## config.mk

```make
export PLATFORM = ihp-sg13g2
export DESIGN_NAME = spi_flash_read_sched_flat
export DESIGN_NICKNAME = d
export VERILOG_FILES = /design/src/rtl/spi_flash_pkg.sv /design/src/rtl/spi_flash_read_sched_if.sv /design/src/rtl/spi_flash_seg_calc.sv /design/src/rtl/spi_flash_read_sched.sv /design/src/flat_wrapper.sv
export SDC_FILE = /design/constraint.sdc
export NUM_CORES = 1
export LEC_CHECK = 0
export BUFFER_PORTS_ARGS = -buffer_cell sg13g2_buf_2
export CAP_MARGIN = 20
export CORE_MARGIN = 25
export CORE_UTILIZATION = 50
export DETAILED_ROUTE_END_ITERATION = 12
export GPL_ROUTABILITY_DRIVEN = 0
export PLACE_DENSITY_LB_ADDON = 0.3
export SLEW_MARGIN = 20
export SYNTH_ARGS = -nofsm -noshare
export SYNTH_HDL_FRONTEND = slang
export SYNTH_HIERARCHICAL = 1
export SYNTH_SLANG_ARGS = --single-unit
```

## constraint.sdc

```tcl
create_clock -name system_clk -period 5.8 [get_ports system_clk]
set_clock_uncertainty 0.1 [all_clocks]
set_input_delay 0.29 -clock system_clk [delete_from_list [all_inputs] [get_ports system_clk]]
set_output_delay 0.29 -clock system_clk [all_outputs]
set_load 0.005 [all_outputs]
```

## src/rtl/spi_flash_pkg.sv

```systemverilog
// Shared types for the spi_flash_read request scheduler: FSM states, read-mode
// codes, geometry defaults and the segment record produced by the splitter.
package spi_flash_pkg;

  localparam int DIE_SIZE_LOG2_DEF = 25;
  localparam int SEG_MAX_LOG2_DEF  = 12;

  typedef enum logic [1:0] {
    ST_IDLE  = 2'd0,
    ST_CALC  = 2'd1,
    ST_ISSUE = 2'd2,
    ST_WAIT  = 2'd3
  } state_e;

  typedef enum logic [1:0] {
    MODE_SINGLE = 2'b00,
    MODE_DUAL   = 2'b01,
    MODE_QUAD   = 2'b10
  } mode_e;

  typedef struct packed {
    logic [31:0] start_addr;
    logic [31:0] end_addr;
    logic        switch_die;
  } seg_t;

  // The reserved code 11 falls back to single-line reads.
  function automatic logic [1:0] norm_mode(input logic [1:0] m);
    logic [1:0] r;
    r = (m == 2'b11) ? MODE_SINGLE : m;
    return r;
  endfunction

endpackage

```

## src/rtl/spi_flash_read_sched_if.sv

```systemverilog
// Job request handshake plus the per-segment command bus towards spi_flash_read.
// valid/ready: a job transfers on a rising clock edge where req_valid && req_ready;
// the requester may change or drop req_* freely when no transfer happens.
interface spi_flash_read_sched_if;
  logic        req_valid;
  logic        req_ready;
  logic [31:0] req_addr;
  logic [31:0] req_len;
  logic [1:0]  req_mode;
  logic [31:0] start_addr;
  logic [31:0] end_addr;
  logic [1:0]  mode;
  logic        switch_die_need;
  logic        start_flag;
  logic        read_finish;
  logic        busy;
  logic        done;
  logic        err;
  logic        timeout;

  modport master (
    output req_valid, req_addr, req_len, req_mode, read_finish,
    input  req_ready, start_addr, end_addr, mode, switch_die_need,
    input  start_flag, busy, done, err, timeout
  );

  modport slave (
    input  req_valid, req_addr, req_len, req_mode, read_finish,
    output req_ready, start_addr, end_addr, mode, switch_die_need,
    output start_flag, busy, done, err, timeout
  );
endinterface

```

## src/rtl/spi_flash_seg_calc.sv

```systemverilog
// Combinational segment splitter: clips the remaining range at the next aligned
// segment boundary and the next die boundary, and flags a die change.
module spi_flash_seg_calc
  import spi_flash_pkg::*;
#(
  parameter int DIE_SIZE_LOG2 = DIE_SIZE_LOG2_DEF,
  parameter int SEG_MAX_LOG2  = SEG_MAX_LOG2_DEF
) (
  input  logic [31:0]              cur_addr,
  input  logic [31:0]              last,
  input  logic [31-DIE_SIZE_LOG2:0] cur_die,
  output seg_t                     seg
);

  localparam logic [31:0] SEG_MASK = 32'((64'd1 << SEG_MAX_LOG2) - 64'd1);
  localparam logic [31:0] DIE_MASK = 32'((64'd1 << DIE_SIZE_LOG2) - 64'd1);

  logic [31:0] seg_lim;
  logic [31:0] die_lim;
  logic [31:0] bound;

  always_comb begin
    seg_lim        = cur_addr | SEG_MASK;
    die_lim        = cur_addr | DIE_MASK;
    bound          = (seg_lim < die_lim) ? seg_lim : die_lim;
    seg.start_addr = cur_addr;
    seg.end_addr   = (last < bound) ? last : bound;
    seg.switch_die = (cur_addr[31:DIE_SIZE_LOG2] != cur_die);
  end

endmodule

```

## src/rtl/spi_flash_read_sched.sv

```systemverilog
// Splits one byte-range read job into die/segment-bounded segments and launches
// them one at a time into spi_flash_read. Optional WAIT watchdog: SPI_FLASH_SCHED_TIMEOUT_EN.
module spi_flash_read_sched
  import spi_flash_pkg::*;
#(
  parameter int DIE_SIZE_LOG2 = DIE_SIZE_LOG2_DEF,
  parameter int SEG_MAX_LOG2  = SEG_MAX_LOG2_DEF
`ifdef SPI_FLASH_SCHED_TIMEOUT_EN
  , parameter int unsigned TIMEOUT_CYCLES = 1048576
`endif
) (
  input  logic                  system_clk,
  input  logic                  system_reset_n,
  spi_flash_read_sched_if.slave bus,
  output state_e                state_dbg
);

  localparam int DIE_W = 32 - DIE_SIZE_LOG2;

  state_e            state_q;
  state_e            state_d;
  logic [31:0]       cur_addr_q;
  logic [31:0]       last_q;
  logic [1:0]        mode_q;
  logic [DIE_W-1:0]  cur_die_q;
  logic [31:0]       start_addr_q;
  logic [31:0]       end_addr_q;
  logic [1:0]        mode_out_q;
  logic              switch_die_q;
  logic              req_ready_q;
  logic              start_flag_q;
  logic              done_q;
  logic              err_q;
  logic              hs;
  logic              bad_job;
  logic              job_done;
  logic              seg_next;
  logic [32:0]       last_sum;
  seg_t              seg;
`ifdef SPI_FLASH_SCHED_TIMEOUT_EN
  logic [31:0]       wait_cnt_q;
  logic              job_timeout;
  logic              timeout_q;
`endif

  // Bit 32 of the inclusive last address flags a range running past 0xFFFFFFFF.
  assign last_sum = {1'b0, bus.req_addr} + {1'b0, bus.req_len} - 33'd1;
  assign bad_job  = (bus.req_len == 32'd0) || last_sum[32];
  assign hs       = (state_q == ST_IDLE) && bus.req_valid && req_ready_q;

  spi_flash_seg_calc #(
    .DIE_SIZE_LOG2 (DIE_SIZE_LOG2),
    .SEG_MAX_LOG2  (SEG_MAX_LOG2)
  ) u_seg_calc (
    .cur_addr (cur_addr_q),
    .last     (last_q),
    .cur_die  (cur_die_q),
    .seg      (seg)
  );

  always_comb begin
    state_d  = state_q;
    job_done = 1'b0;
    seg_next = 1'b0;
`ifdef SPI_FLASH_SCHED_TIMEOUT_EN
    job_timeout = 1'b0;
`endif
    unique case (state_q)
      ST_IDLE: begin
        if (hs && !bad_job) state_d = ST_CALC;
      end
      ST_CALC:  state_d = ST_ISSUE;
      ST_ISSUE: state_d = ST_WAIT;
      ST_WAIT: begin
        if (bus.read_finish) begin
          if (end_addr_q == last_q) begin
            job_done = 1'b1;
            state_d  = ST_IDLE;
          end else begin
            seg_next = 1'b1;
            state_d  = ST_CALC;
          end
        end
`ifdef SPI_FLASH_SCHED_TIMEOUT_EN
        else if (wait_cnt_q == 32'(TIMEOUT_CYCLES - 1)) begin
          job_timeout = 1'b1;
          state_d     = ST_IDLE;
        end
`endif
      end
      default: state_d = ST_IDLE;
    endcase
  end

  always_ff @(posedge system_clk or negedge system_reset_n) begin
    if (!system_reset_n) begin
      state_q      <= ST_IDLE;
      cur_addr_q   <= '0;
      last_q       <= '0;
      mode_q       <= '0;
      cur_die_q    <= '0;
      start_addr_q <= '0;
      end_addr_q   <= '0;
      mode_out_q   <= '0;
      switch_die_q <= 1'b0;
      req_ready_q  <= 1'b0;
      start_flag_q <= 1'b0;
      done_q       <= 1'b0;
      err_q        <= 1'b0;
    end else begin
      state_q      <= state_d;
      req_ready_q  <= (state_d == ST_IDLE);
      start_flag_q <= (state_d == ST_ISSUE);
      done_q       <= job_done;
      err_q        <= hs && bad_job;
      if (hs) begin
        cur_addr_q <= bus.req_addr;
        last_q     <= last_sum[31:0];
        mode_q     <= norm_mode(bus.req_mode);
      end
      // Segment outputs change only here, so they hold through ISSUE, WAIT and IDLE.
      if (state_q == ST_CALC) begin
        start_addr_q <= seg.start_addr;
        end_addr_q   <= seg.end_addr;
        switch_die_q <= seg.switch_die;
        mode_out_q   <= mode_q;
      end
      if (state_q == ST_ISSUE) cur_die_q <= start_addr_q[31:DIE_SIZE_LOG2];
      if (seg_next) cur_addr_q <= end_addr_q + 32'd1;
    end
  end

`ifdef SPI_FLASH_SCHED_TIMEOUT_EN
  always_ff @(posedge system_clk or negedge system_reset_n) begin
    if (!system_reset_n) begin
      wait_cnt_q <= '0;
      timeout_q  <= 1'b0;
    end else begin
      wait_cnt_q <= (state_q == ST_WAIT) ? wait_cnt_q + 32'd1 : 32'd0;
      timeout_q  <= job_timeout;
    end
  end
  assign bus.timeout = timeout_q;
`else
  assign bus.timeout = 1'b0;
`endif

  assign bus.req_ready       = req_ready_q;
  assign bus.start_addr      = start_addr_q;
  assign bus.end_addr        = end_addr_q;
  assign bus.mode            = mode_out_q;
  assign bus.switch_die_need = switch_die_q;
  assign bus.start_flag      = start_flag_q;
  assign bus.busy            = (state_q != ST_IDLE);
  assign bus.done            = done_q;
  assign bus.err             = err_q;
  assign state_dbg           = state_q;

endmodule

```

## src/flat_wrapper.sv

```systemverilog
// flat-port wrapper written by rule: the top's interface ports become plain ports
module spi_flash_read_sched_flat import spi_flash_pkg::*;
#(
  parameter int DIE_SIZE_LOG2 = DIE_SIZE_LOG2_DEF,
  parameter int SEG_MAX_LOG2  = SEG_MAX_LOG2_DEF

)
  (system_clk, system_reset_n, state_dbg, bus_req_valid, bus_req_addr, bus_req_len, bus_req_mode, bus_read_finish, bus_req_ready, bus_start_addr, bus_end_addr, bus_mode, bus_switch_die_need, bus_start_flag, bus_busy, bus_done, bus_err, bus_timeout);
  spi_flash_read_sched_if bus_i ();
  input  logic system_clk;
  input  logic system_reset_n;
  output state_e state_dbg;
  input wire logic [$bits(bus_i.req_valid)-1:0] bus_req_valid;
  input wire logic [$bits(bus_i.req_addr)-1:0] bus_req_addr;
  input wire logic [$bits(bus_i.req_len)-1:0] bus_req_len;
  input wire logic [$bits(bus_i.req_mode)-1:0] bus_req_mode;
  input wire logic [$bits(bus_i.read_finish)-1:0] bus_read_finish;
  output wire logic [$bits(bus_i.req_ready)-1:0] bus_req_ready;
  output wire logic [$bits(bus_i.start_addr)-1:0] bus_start_addr;
  output wire logic [$bits(bus_i.end_addr)-1:0] bus_end_addr;
  output wire logic [$bits(bus_i.mode)-1:0] bus_mode;
  output wire logic [$bits(bus_i.switch_die_need)-1:0] bus_switch_die_need;
  output wire logic [$bits(bus_i.start_flag)-1:0] bus_start_flag;
  output wire logic [$bits(bus_i.busy)-1:0] bus_busy;
  output wire logic [$bits(bus_i.done)-1:0] bus_done;
  output wire logic [$bits(bus_i.err)-1:0] bus_err;
  output wire logic [$bits(bus_i.timeout)-1:0] bus_timeout;
  assign bus_i.req_valid = bus_req_valid;
  assign bus_i.req_addr = bus_req_addr;
  assign bus_i.req_len = bus_req_len;
  assign bus_i.req_mode = bus_req_mode;
  assign bus_i.read_finish = bus_read_finish;
  assign bus_req_ready = bus_i.req_ready;
  assign bus_start_addr = bus_i.start_addr;
  assign bus_end_addr = bus_i.end_addr;
  assign bus_mode = bus_i.mode;
  assign bus_switch_die_need = bus_i.switch_die_need;
  assign bus_start_flag = bus_i.start_flag;
  assign bus_busy = bus_i.busy;
  assign bus_done = bus_i.done;
  assign bus_err = bus_i.err;
  assign bus_timeout = bus_i.timeout;
  spi_flash_read_sched #(.DIE_SIZE_LOG2(DIE_SIZE_LOG2), .SEG_MAX_LOG2(SEG_MAX_LOG2)) u_core (.system_clk(system_clk), .system_reset_n(system_reset_n), .bus(bus_i), .state_dbg(state_dbg));
endmodule
```

Yosys cells after proc, flatten, opt, wreduce, memory -nomap -nowiden
Cells that the tools add are included.
Widths: inputs -> output; s select.

operators by class
  eq/ne operators = 7
  add/sub/neg operators = 3
  reduce and logical (&&, ||, !) cells = 11
  $lt $le $gt $ge = 2
  mux-type cells = 15

operator list
  operator               count
  $mux 32                3
  $lt 32x32->1           2
  $add 32x32->33         1
  $sub 33x1->33 const B  1
  $add 32x1->32 const B  1
  $eq 32x32->1           1
  $logic_not 32->1       1
  $mux 25                1
  $eq 2x2->1 const B     4
  $pmux 2 s4             1
  $mux 1                 7
  $ne 7x7->1             1
  $mux 2                 3
  $logic_and 1x1->1      4
  $logic_not 2->1        2
  $reduce_bool 2->1      2
  $eq 2x1->1 const B     1
  $logic_not 1->1        1
  $logic_or 1x1->1       1

storage, ports and cells
  bits in registers = 146
  output and inout port bits = 75
  bits of input ports = 70

Depth between registers and ports, before layout
Gate-level depths: netlist of run 1.

  depth after elaboration = 8
  gate-level depth with buffers = 15

Modules after synthesis
The synthesis of run 1 kept the hierarchy.

modules (own cells, without submodules)
  module                area an instance (µm²)  cells each  instances
  spi_flash_read_sched  17499.3                 1108        1
  spi_flash_seg_calc    1760.0                  159         1

Least setup slack after synthesis of run 1
Ideal clock, no wire load.

  path type = flip-flop to flip-flop
  from = reg u_core.end_addr_q[0] (netlist: u_core/bus.end_addr[0])
  to = reg u_core.cur_addr_q[31]
  setup time = 0.121 ns
  data required time = 5.579 ns
  arrival = 2.218 ns
  slack = 3.361 ns
  stages on the path, launching flop included = 16
  cells stage by stage = dfrbpq_1 > buf_16 > and4_1 > buf_4 > and4_2 > nand4_1 > nor4_2 > and4_2 > and4_1 > buf_4 > nand4_1 > buf_4 > nor3_2 > nand2_2 > xor2_1 > a21oi_2

on the way
  longest elaborated chain between the ends = 5

ends and longest elaborated chain
  what                                                                   line                         text
  start: declaration                                                     spi_flash_read_sched.sv:27   logic [31:0] end_addr_q;
  start signal: assignment                                               spi_flash_read_sched.sv:124  end_addr_q <= seg.end_addr;
  parallel branches: the longest is 5 deep, another holds $add 32x1->32  -
  end signal: assignment                                                 spi_flash_read_sched.sv:117  cur_addr_q <= bus.req_addr;
  end signal: assignment                                                 spi_flash_read_sched.sv:129  if (seg_next) cur_addr_q <= end_addr_q + 32'd1;
  end: declaration                                                       spi_flash_read_sched.sv:22   logic [31:0] cur_addr_q;

Parallel ways; which one is timed is not known.
A chain may end at the register's enable or synchronous reset.

Worst setup path in the final report of run 1
Same ends and word-level chain as after synthesis.

==> results of run 1 <==
[path summary, 6_finish.rpt]
| check | start | endpoint | slack (ns) | cells past startpoint |
|---|---|---|---|---|
| worst max-delay path | u_core/bus.end_addr[0]$_DFFE_PN0P_ | u_core/cur_addr_q[31]$_DFFE_PN0P_ | 2.89 | 11 |
| worst min-delay path | system_reset_n | u_core/bus.start_addr[13]$_DFFE_PN0P_ | 0.03 | 1 |
| worst max register to register | u_core/bus.end_addr[0]$_DFFE_PN0P_ | u_core/cur_addr_q[31]$_DFFE_PN0P_ | 2.89 | 11 |
| worst min register to register | u_core/mode_q[1]$_DFFE_PN0P_ | u_core/mode_q[1]$_DFFE_PN0P_ | 0.19 | 2 |
| max in group asynchronous | system_reset_n | u_core/bus.end_addr[5]$_DFFE_PN0P_ | 4.23 | 6 |
| min in group system_clk | bus_req_addr[0] | u_core/cur_addr_q[0]$_DFFE_PN0P_ | 0.07 | 3 |
[sequential cells by signal (all words and copies together) (netlist names)]
register	flops
u_core/mode_q	2
u_core/bus.start_flag	1
u_core/bus.switch_die_need	1
u_core/cur_addr_q	32
u_core/bus.err	1
u_core/bus.start_addr	32
u_core/bus.end_addr	32
u_core/state_dbg	2
u_core/bus.req_ready	1
u_core/bus.mode	2
u_core/bus.done	1
u_core/cur_die_q	7
u_core/last_q	32
[metrics by stage]
stage          area [µm²]    util  instances  hold WS [ns]
6_report            21440  0.5692       1417       0.02960
5_1_grt             21440  0.5692       1417      0.005818
4_1_cts             21440  0.5692       1417       0.01155
3_5_place_dp        19810  0.5259       1351        0.1830
3_3_place_gp        19810  0.5259       1351        0.1726
2_1_floorplan       19260       -       1267        0.1622
[worst reg2reg max path, stage delays in order, from the launching register on]
cell	delay, ns
dfrbpq_1	0.27
and4_1	0.25
and4_2	0.24
nand4_1	0.26
nor4_2	0.24
and4_2	0.27
and4_1	0.22
nand4_1	0.46
nor3_2	0.21
nand2_2	0.08
xor2_1	0.11
a21oi_2	0.07
[what timing repair did]
item | 4_1_cts | 5_1_grt
endpoints found under the hold margin | 3 | 0
setup endpoints to repair | 0 | 0
hold buffers | 3 | 0
[final cells by class]
type,instances,share of cell area
Clock buffer,49,0.07017
Inverter,35,0.008888
Sequential cell,146,0.3337
Timing Repair Buffer,221,0.08820
Multi-Input combinational cell,951,0.4952
Tie cell,1,0.0003386
Clock inverter,14,0.003555
[power by group]
part / internal (mW) / switching (mW)
Clock: 0.824 / 0.368
Combinational: 0.877 / 0.753
Sequential: 2.02 / 0.377
Total: 3.72 / 1.50
[kinds of logic after synthesis]
family,after synthesis
AND/OR/NAND/NOR,405
XOR/XNOR,178
other,1
buffers and inverters,169
AO/OA/AOI/OAI,257
multiplexers,111
flip-flops,146
[metal layers]
metal / vias to the layer above / GRT usage / part of all wire
Metal1: 4676 / - / -
Metal2: 4321 / 0.2249 / 0.52
Metal3: 215 / 0.1489 / 0.45
Metal4: 5 / 0.0009163 / 0.029
Metal5: - / 0 / 0.00033
[cell usage in the layout (no fill, tap or decap), types with 3 or more instances in the layout]
cell and instances:
a21o_1 20, a21oi_1 80, a221oi_1 16, a22oi_1 15, and2_1 19, and3_1 5
buf_1 75, buf_16 16, buf_2 143, buf_8 33, dfrbpq_1 146, dlygate4sd3_1 3
inv_1 49, mux2_1 109, nand2_1 96, nand2b_1 33, nand3_1 22, nand4_1 17
nor2_1 102, nor2b_1 16, nor3_1 19, nor4_1 24, o21ai_1 125, or2_1 39
xnor2_1 96, xor2_1 82
==> reports/results.ini, run 1 <==
[synth]
synth_top_area_cell = dfrbpq_1
synthMuxAreaShare = 0.1048
syn_avg_cell_area_um2 = 15.20
synth_nets = 1337
synth_commonest_cells = 146 x dfrbpq_1, 125 x o21ai_1, 111 x buf_1
yosysSeqAreaShare = 0.3714
synth_top_flop_cell = dfrbpq_1
synth_top_area_share = 0.3714
ys_types = 37
synth_xor_area_frac = 0.1342
synth_comb_area_leader = simple AND/OR/NAND/NOR gates
synthSimpleGateAreaFrac = 0.1812
netlist_instances = 1267
ys_warn_count = 5
netlist_top_cells_area = dfrbpq_1 37%, mux2_1 10%, xnor2_1 7.2%, xor2_1 6.2%, o21ai_1 5.9%
synth_area_um2 = 19260
synth-compound-area-share = 0.1310
synth_seq_cells = 146
synth_most_common_cell = dfrbpq_1

[power]
p_total_mw = 5.220
irDropWorstVdd_v = 0.003483
p_leak_nw = 1147
power_density_nw_per_um2 = 243.5

[final_layout]
multi_input_area_um2 = 10610
drive_gt1_frac = 0.1426
regArea_um2 = 7152
diodes = 0
n_fill_cell = 2054
area_growth_pct = 11.30
nets = 1475

[floorplan]
dieWidth_um = 246.3
dieArea_um2 = 60650
coreArea_um2 = 37660
start_util = 0.5114
rows = 51
die_h_um = 246.3
num_io_pins = 145
num_tap_cells = 0

[timing]
finalSetupTns_ns = 0
fmax_mhz = 343.8
slew_viol_final = 0
drv_fanout = 1
fin_crit_ns = 2.909
worst_slack_ns = 2.891
setup_viol = 0
relSlewSlack = 0.7983
period_share = 0.5015
rsz0062_at_grt = false
finalHoldViolations = 0
worstMarginPinSlew_ns = 0.5057

[setup_path]
crit_slowest_cell = nand4_1
worst_path_largest_cell_delay_ns = 0.46
worstSetupPathType = register to register
crit_required_ns = 5.95
cp_cell_sequence = and4_1 > and4_2 > nand4_1 > nor4_2 > and4_2 > and4_1 > nand4_1 > nor3_2 > nand2_2 > xor2_1 > a21oi_2
critPathArrivalTime_ns = 3.06
path_max_fanout = 8
startpoint_type = register
crit_family = simple AND/OR/NAND/NOR gates
cp.buffers_inverters = 0
critPathCaptureType = register

[drt]
viasPerCell = 6.505
drc = 0
drt-metal2-wl_um = 22080
vias = 9217
metal4RoutedLength_um = 1259
drt-wirelength-per-cell_um = 30.21
firstDrtPassIters = 5
ant_nets = 0
drt_iter0_drc = 593
drt_wl_total_um = 42810
wl_metal3_um = 19460

[clocking]
clkTransAtPathRegs_ns = 0.03
cts_tree = built
post_cts_resized = 0
clock_latency_ns = 0.37
clock_path_buffers = 3
cts-root-buf = buf_8
cts_htree_levels = 5
cts_setup_buffers = 0
numCtsBuffers = 49
cts_sinks = 146

[global_route]
antenna_found_initial = 0
grtUsageTotal = 0.09177
grt_pass1_wl_um = 65290
grt-ovfl-total = 0
grt_max_degree = 17
first_global_vias = 9237

[run_status]
status = finished, violations left
violations = fanout limit

[placed_design]
numPortBuffers = 143
place_ws_ns = 2.945
dpl.hpwl_um = 34440

[job]
cap_violations = 0

[min_path]
hold_class = primary input to async pin

Note: power is estimated with default switching activity, not from simulation.
==> run 2, diff against run 1 <==
- ABC_AREA: default -> 1
- clock period: 5.8 -> 2.6 ns (I/O delays scaled with it)
==> run 2 against run 1 <==
The run ends with fanout limit, setup timing unresolved. Register-to-register slack worse by 3.1 ns. Worst setup slack lost 3.1 ns. Non-clock buffer count grew 189. Synthesized cell count decreased by 3.3%. Combinational power grew 110%. Critical path depth increased by 24. Power up 110%. Final cell count is 15% higher. Critical endpoint is now u_core/cur_addr_q[18]$_DFFE_PN0P_.
==> reports/results.ini, run 2 <==
[global_route]
grt_max_degree = 17  ; unchanged
first_global_vias = 9487  ; was 9,237
grtUsageTotal = 0.1017  ; was 0.09177
grt-ovfl-total = 0  ; unchanged
grt_pass1_wl_um = 64470  ; was 65,290 µm
antenna_found_initial = 0  ; unchanged

[timing]
worst_slack_ns = -0.2491  ; was 2.891 ns
period_share = 1.096  ; was 0.5015
fin_crit_ns = 2.849  ; was 2.909 ns
slew_viol_final = 0  ; unchanged
drv_fanout = 1  ; unchanged
worstMarginPinSlew_ns = 0.3928  ; was 0.5057 ns
setup_viol = 10  ; was 0
rsz0062_at_grt = true  ; was false
finalSetupTns_ns = -1.548  ; was 0 ns
fmax_mhz = 351.0  ; was 343.8 MHz
finalHoldViolations = 0  ; unchanged
relSlewSlack = 0.8433  ; was 0.7983

[job]
cap_violations = 0  ; unchanged

[drt]
drt_iter0_drc = 635  ; was 593
ant_nets = 0  ; unchanged
viasPerCell = 5.705  ; was 6.505
drt-wirelength-per-cell_um = 25.87  ; was 30.21 µm
wl_metal3_um = 18520  ; was 19,460 µm
vias = 9277  ; was 9,217
drt-metal2-wl_um = 21350  ; was 22,080 µm
drc = 0  ; unchanged
firstDrtPassIters = 5  ; unchanged
metal4RoutedLength_um = 2140  ; was 1259 µm
drt_wl_total_um = 42060  ; was 42,810 µm

[final_layout]
final_cell_mix = 202 x buf_1, 169 x inv_1, 167 x buf_2  ; was 146 x dfrbpq_1, 143 x buf_2, 125 x o21ai_1
area_growth_pct = 27.42  ; was 11.30%
final_common_cell = buf_1  ; was dfrbpq_1
layout.cells.non_filler = 1626  ; was 1,417
nets = 1684  ; was 1,475
diodes = 0  ; unchanged
drive_gt1_frac = 0.1857  ; was 0.1426
final_util = 0.6523  ; was 0.5692

[floorplan]
dieArea_um2 = 55360  ; was 60,650 µm²
die_h_um = 235.3  ; was 246.3 µm
rows = 48  ; was 51
coreArea_um2 = 33530  ; was 37,660 µm²
num_tap_cells = 0  ; unchanged
start_util = 0.5119  ; was 0.5114
num_io_pins = 145  ; unchanged
dieWidth_um = 235.3  ; was 246.3 µm

[placed_design]
placed_cells = 1429  ; was 1,351
place_ws_ns = -0.1091  ; was 2.945 ns
numPortBuffers = 143  ; unchanged
dpl.hpwl_um = 31570  ; was 34,440 µm

[clocking]
clkTransAtPathRegs_ns = 0.03  ; about the same
clock_path_buffers = 3  ; unchanged
cts-root-buf = buf_8  ; unchanged
numCtsBuffers = 49  ; unchanged
cts_htree_levels = 5  ; unchanged
clock_latency_ns = 0.37  ; about the same
cts_sinks = 146  ; unchanged
cts_tree = built  ; unchanged

[setup_path]
startpoint = u_core/bus.end_addr[0]$_DFFE_PN0P_  ; unchanged
crit_required_ns = 2.75  ; was 5.95 ns
path_max_fanout = 2  ; was 8
reg2regPathDepth = 35  ; was 11
startpoint_type = register  ; unchanged
rrSetupSlack_ns = -0.25  ; was 2.89 ns
r2r-end = u_core/cur_addr_q[18]$_DFFE_PN0P_  ; was u_core/cur_addr_q[31]$_DFFE_PN0P_
critPathArrivalTime_ns = 3.00  ; was 3.06 ns
worst_path_largest_cell_delay_ns = 0.19  ; was 0.46 ns
worstSetupPathType = register to register  ; unchanged
critPathCaptureType = register  ; unchanged
endpoint = u_core/cur_addr_q[18]$_DFFE_PN0P_  ; was u_core/cur_addr_q[31]$_DFFE_PN0P_
crit_slowest_cell = dfrbpq_2  ; was nand4_1
timing.rr.start = u_core/bus.end_addr[0]$_DFFE_PN0P_  ; unchanged
crit_path_frequent_cell = buf_2

[synth]
synth_area_um2 = 17160  ; was 19,260 µm²
ys_types = 34  ; was 37
synth_top_area_cell = dfrbpq_1  ; unchanged
netlist_instances = 1225  ; was 1,267
synth_nets = 1295  ; was 1,337
ys_warn_count = 5  ; unchanged
netlist_top_cells_area = dfrbpq_1 42%, nand2_1 6.5%, xor2_1 6.3%, o21ai_1 6.2%, inv_1 5.0%  ; was dfrbpq_1 37%, mux2_1 10%, xnor2_1 7.2%, xor2_1 6.2%, o21ai_1 5.9%
syn_avg_cell_area_um2 = 14.01  ; was 15.20 µm²
synth_top_flop_cell = dfrbpq_1  ; unchanged
synth_seq_cells = 146  ; unchanged
yosysSeqAreaShare = 0.4167  ; was 0.3714
synth_top_area_share = 0.4167  ; was 0.3714
synth_most_common_cell = inv_1  ; was dfrbpq_1
synth_commonest_cells = 158 x inv_1, 153 x nand2_1, 146 x dfrbpq_1  ; was 146 x dfrbpq_1, 125 x o21ai_1, 111 x buf_1

[run_status]
status = finished, violations left  ; unchanged
violations = fanout limit, setup timing  ; was fanout limit

[min_path]
hold_class = primary input to register  ; was primary input to async pin

[power]
power_density_nw_per_um2 = 508.5  ; was 243.5 nW/µm²
p_leak_nw = 883.0  ; was 1147 nW
irDropWorstVdd_v = 0.005985  ; was 0.003483 V

==> run 2: how the worst min path moves through the flow <==
stage,slack (ns),cells after the start,end,start
6_report,0.03,6,u_core/cur_addr_q[2]$_DFFE_PN0P_,bus_req_addr[2]
5_1_grt,0.02,5,u_core/last_q[1]$_DFFE_PN0P_,bus_req_addr[0]
4_1_cts,0.01,6,u_core/cur_addr_q[2]$_DFFE_PN0P_,bus_req_addr[2]
2_1_floorplan,0.13,0,u_core/bus.done$_DFF_PN0_,system_reset_n
3_3_place_gp,0.19,2,u_core/cur_addr_q[11]$_DFFE_PN0P_,u_core/cur_addr_q[11]$_DFFE_PN0P_
3_5_place_dp,0.19,2,u_core/bus.mode[0]$_DFFE_PN0P_,u_core/mode_q[0]$_DFFE_PN0P_
==> run 2: area by class of cell <==
type	instances	area (µm²)
Clock inverter	14	76.20
Fill cell	1709	11660
Multi-Input combinational cell	845	8580
Sequential cell	146	7158
Inverter	161	887.2
Tie cell	1	7.258
Clock buffer	49	1504
Timing Repair Buffer	410	3658
==> run 2: worst max-delay path: cells and delay by family (launching register included) <==
kind | cells | cell delay, ns
AND/OR/NAND/NOR | 18 | 1.35
buffers and inverters | 17 | 1.08
flip-flops | 1 | 0.19
==> run 2: repair_timing <==
action | 4_1_cts | 5_1_grt
endpoints found under the setup margin | 3 | 27
hold endpoints to repair | 41 | 2
resized for setup | 5 | 40
hold buffers | 39 | 2
pin swaps | 3 | 17
setup buffers | 122 | 23
==> run 2: where the power goes <==
part	switching (mW)	internal, mW	total, mW
sequential	0.611	4.40	5.01
combinational	1.84	1.59	3.43
clock	0.836	1.84	2.68
total	3.29	7.83	11.1
==> run 2: metal layers <==
| metal | up-vias | track usage | share of wire |
|---|---|---|---|
| Metal5 | - | 0 | 0.0012 |
| Metal3 | 325 | 0.1621 | 0.44 |
| Metal2 | 4147 | 0.2476 | 0.51 |
| Metal1 | 4797 | - | - |
| Metal4 | 8 | 0.006818 | 0.051 |
==> run 2: stage by stage <==
step	hold slack (ns)	cell area, µm²	power, mW
after floorplan	0.1270	17170	7.157
after global placement	0.1868	18820	8.220
after detailed placement	0.1855	18820	8.289
after CTS	0.01058	21940	11.07
after global routing	0.02136	21870	11.69
final	0.03215	21870	11.12
==> run 2: cell families after synthesis <==
family	share of synthesized area
other	0.0004228
DFF	0.4167
buffers and inverters	0.08732
xor gates and xnor gates	0.1040
and+or+nand+nor	0.2301
AOI/OAI and AO/OA	0.1137
muxes	0.04768
==> run 3, diff against run 2 <==
--- a/config.mk
+++ b/config.mk
@@ -18,3 +18,2 @@
 export SYNTH_HDL_FRONTEND = slang
-export SYNTH_HIERARCHICAL = 1
 export SYNTH_SLANG_ARGS = --single-unit
==> constraint.sdc (replaced) <==
create_clock -name system_clk -period 3.2 [get_ports system_clk]
set_clock_uncertainty 0.1 [all_clocks]
set_input_delay 0.16 -clock system_clk [delete_from_list [all_inputs] [get_ports system_clk]]
set_output_delay 0.16 -clock system_clk [all_outputs]
set_load 0.02 [all_outputs]
==> run 3 against run 2 <==
Register-to-register slack improved by 0.43 ns. Worst setup slack improved by 0.43 ns. Largest cell class unchanged. Clock power decreased by 20%. The flow finishes with violations (fanout limit). Sequential share of layout area increased by 3.2 points. Final cell count decreased by 9.8%. Clock-buffer cell count unchanged.
==> reports/results.ini, run 3 <==
[timing]
worst_slack_ns = 0.1775  ; was -0.2491 ns
finalHoldViolations = 0  ; unchanged
relSlewSlack = 0.8651  ; was 0.8433
period_share = 0.9445  ; was 1.096
fmax_mhz = 330.9  ; was 351.0 MHz
finalSetupTns_ns = 0  ; was -1.548 ns
setup_viol = 0  ; was 10
drv_fanout = 1  ; unchanged
worstMarginPinSlew_ns = 0.3382  ; was 0.3928 ns
rsz0062_at_grt = true  ; unchanged
slew_viol_final = 0  ; unchanged
fin_crit_ns = 3.022  ; was 2.849 ns

[setup_path]
crit_slowest_cell = dfrbpq_2  ; unchanged
critPathCaptureType = register  ; unchanged
worstSetupPathType = register to register  ; unchanged
critPathArrivalTime_ns = 3.17  ; was 3.00 ns
startpoint = u_core.bus.end_addr[2]$_DFFE_PN0P_  ; was u_core/bus.end_addr[0]$_DFFE_PN0P_
timing.rr.start = u_core.bus.end_addr[2]$_DFFE_PN0P_  ; was u_core/bus.end_addr[0]$_DFFE_PN0P_
path_max_fanout = 5  ; was 2
crit_path_frequent_cell = nor2_2  ; was buf_2
worst_path_largest_cell_delay_ns = 0.21  ; was 0.19 ns
startpoint_type = register  ; unchanged
crit_required_ns = 3.34  ; was 2.75 ns
rrSetupSlack_ns = 0.18  ; was -0.25 ns

[clocking]
cts_htree_levels = 5  ; unchanged
cts_sinks = 146  ; unchanged
clkTransAtPathRegs_ns = 0.02  ; was 0.03 ns
clock_latency_ns = 0.37  ; about the same
numCtsBuffers = 49  ; unchanged
cts-root-buf = buf_8  ; unchanged
clock_path_buffers = 3  ; unchanged
cts_tree = built  ; unchanged

[min_path]
hp-start = bus_req_len[31]  ; was bus_req_addr[2]
hold_class = primary input to register  ; unchanged

[power]
power_density_nw_per_um2 = 446.5  ; was 508.5 nW/µm²
p_total_mw = 8.887  ; was 11.12 mW
irDropWorstVdd_v = 0.006542  ; was 0.005985 V
p_leak_nw = 886.1  ; was 883.0 nW

[synth]
ys_types = 27  ; was 34
ys_warn_count = 1  ; was 5
synth_top_area_cell = dfrbpq_1  ; unchanged
synth_seq_cells = 146  ; unchanged
synth_commonest_cells = 181 x inv_1, 146 x dfrbpq_1, 144 x o21ai_1  ; was 158 x inv_1, 153 x nand2_1, 146 x dfrbpq_1
synth_nets = 1262  ; was 1,295
synth_most_common_cell = inv_1  ; unchanged
synth_area_um2 = 16390  ; was 17,160 µm²
syn_avg_cell_area_um2 = 13.75  ; was 14.01 µm²
netlist_instances = 1192  ; was 1,225
yosysSeqAreaShare = 0.4365  ; was 0.4167
synth_top_flop_cell = dfrbpq_1  ; unchanged
netlist_top_cells_area = dfrbpq_1 44%, o21ai_1 8.0%, a21oi_1 6.8%, xor2_1 6.4%, inv_1 6.0%  ; was dfrbpq_1 42%, nand2_1 6.5%, xor2_1 6.3%, o21ai_1 6.2%, inv_1 5.0%
synth_top_area_share = 0.4365  ; was 0.4167

[floorplan]
rows = 47  ; was 48
num_tap_cells = 0  ; unchanged
dieArea_um2 = 53370  ; was 55,360 µm²
start_util = 0.5110  ; was 0.5119
coreArea_um2 = 32060  ; was 33,530 µm²
dieWidth_um = 231.0  ; was 235.3 µm
die_h_um = 231.0  ; was 235.3 µm
num_io_pins = 145  ; unchanged

[drt]
metal4RoutedLength_um = 1664  ; was 2140 µm
viasPerCell = 5.933  ; was 5.705
vias = 8704  ; was 9,277
wl_metal3_um = 17860  ; was 18,520 µm
drt_iter0_drc = 536  ; was 635
drt_wl_total_um = 38170  ; was 42,060 µm
drt-wirelength-per-cell_um = 26.02  ; was 25.87 µm
firstDrtPassIters = 4  ; was 5
drt-metal2-wl_um = 18620  ; was 21,350 µm
drc = 0  ; unchanged
ant_nets = 0  ; unchanged

[final_layout]
final_common_cell = inv_1  ; was buf_1
diodes = 0  ; unchanged
area_growth_pct = 21.48  ; was 27.42%
nets = 1525  ; was 1,684
drive_gt1_frac = 0.1506  ; was 0.1857
n_fill_cell = 1705  ; was 1,709
final_cell_mix = 195 x inv_1, 145 x dfrbpq_1, 144 x o21ai_1, 144 x buf_2, 124 x nor2_1  ; was 202 x buf_1, 169 x inv_1, 167 x buf_2

[placed_design]
place_ws_ns = 0.1598  ; was -0.1091 ns
dpl.hpwl_um = 31110  ; was 31,570 µm
numPortBuffers = 143  ; unchanged

[global_route]
antenna_found_initial = 0  ; unchanged
grt_max_degree = 17  ; unchanged
grt_pass1_wl_um = 57970  ; was 64,470 µm
first_global_vias = 8592  ; was 9,487
grtUsageTotal = 0.09299  ; was 0.1017
grt-ovfl-total = 0  ; unchanged

[job]
cap_violations = 0  ; unchanged

[run_status]
status = finished, violations left  ; unchanged
violations = fanout limit  ; was fanout limit, setup timing

run 3: cells by family (layout without fill, tap and decap cells):
family / count (synthesis) / in the layout / share of synthesized area
compound gates: 301 / 301 / 0.1718
mux: 5 / 5 / 0.005537
other cells: 1 / 1 / 0.0004429
flops: 146 / 146 / 0.4365
buf+inv: 226 / 501 / 0.08150
xor+xnor: 117 / 117 / 0.1036
simple gates: 396 / 396 / 0.2005
run 3: area by class of cell:
| type | count | area, µm² | area share |
|---|---|---|---|
| sequential | 146 | 7154 | 0.3594 |
| clock inverter | 14 | 76.20 | 0.003828 |
| inverter | 181 | 985.2 | 0.04949 |
| tie | 1 | 7.258 | 0.0003646 |
| clock buffer | 49 | 1504 | 0.07556 |
| timing repair buffer | 257 | 2281 | 0.1146 |
| multi-input combinational | 819 | 7898 | 0.3968 |
run 3: where the power goes:
group / switching, mW / internal (mW)
combinational: 1.68 / 1.02
sequential: 0.455 / 3.59
clock: 0.642 / 1.49
run 3: final timing paths:
path | endpoint | cells after the start
setup reg to reg | u_core.cur_addr_q[31]$_DFFE_PN0P_ | 30
setup / recovery | u_core.cur_addr_q[31]$_DFFE_PN0P_ | 30
hold / removal | u_core.bus.err$_DFF_PN0_ | 5
max in group asynchronous | u_core.bus.end_addr[2]$_DFFE_PN0P_ | 5
hold reg to reg | u_core.bus.mode[1]$_DFFE_PN0P_ | 2
min in group asynchronous | u_core.last_q[18]$_DFFE_PN0P_ | 2
run 3: worst max-delay path: cells and delay by family (launching register included):
family	cells	cell delay [ns]
flip-flops	1	0.21
AO/OA/AOI/OAI	2	0.19
XOR/XNOR	1	0.14
AND/OR/NAND/NOR	27	2.26
run 3: timing repair:
action,in CTS,in global routing
hold buffers,18,0
hold endpoints to repair,19,0
gates resized for setup,0,3
setup endpoints to repair,0,4
setup buffers,0,12
run 3: routing by layer:
metal	GRT usage	vias up	share of wire
Metal1	-	4536	-
Metal2	0.2196	3912	0.49
Metal3	0.1577	252	0.47
Metal4	0.0006423	4	0.044
Metal5	0	-	0.00079
run 3: per-stage QoR:
step | cell area, µm² | utilization | hold WS, ns | instances
after detailed placement | 17950 | 0.5599 | 0.1887 | 1375
final | 19910 | 0.6208 | 0.002272 | 1467
after floorplan | 16390 | - | 0.1570 | 1192
after CTS | 19830 | 0.6183 | 0.001943 | 1456
after global placement | 17950 | 0.5599 | 0.1815 | 1375
after global routing | 19910 | 0.6208 | 0.004322 | 1467
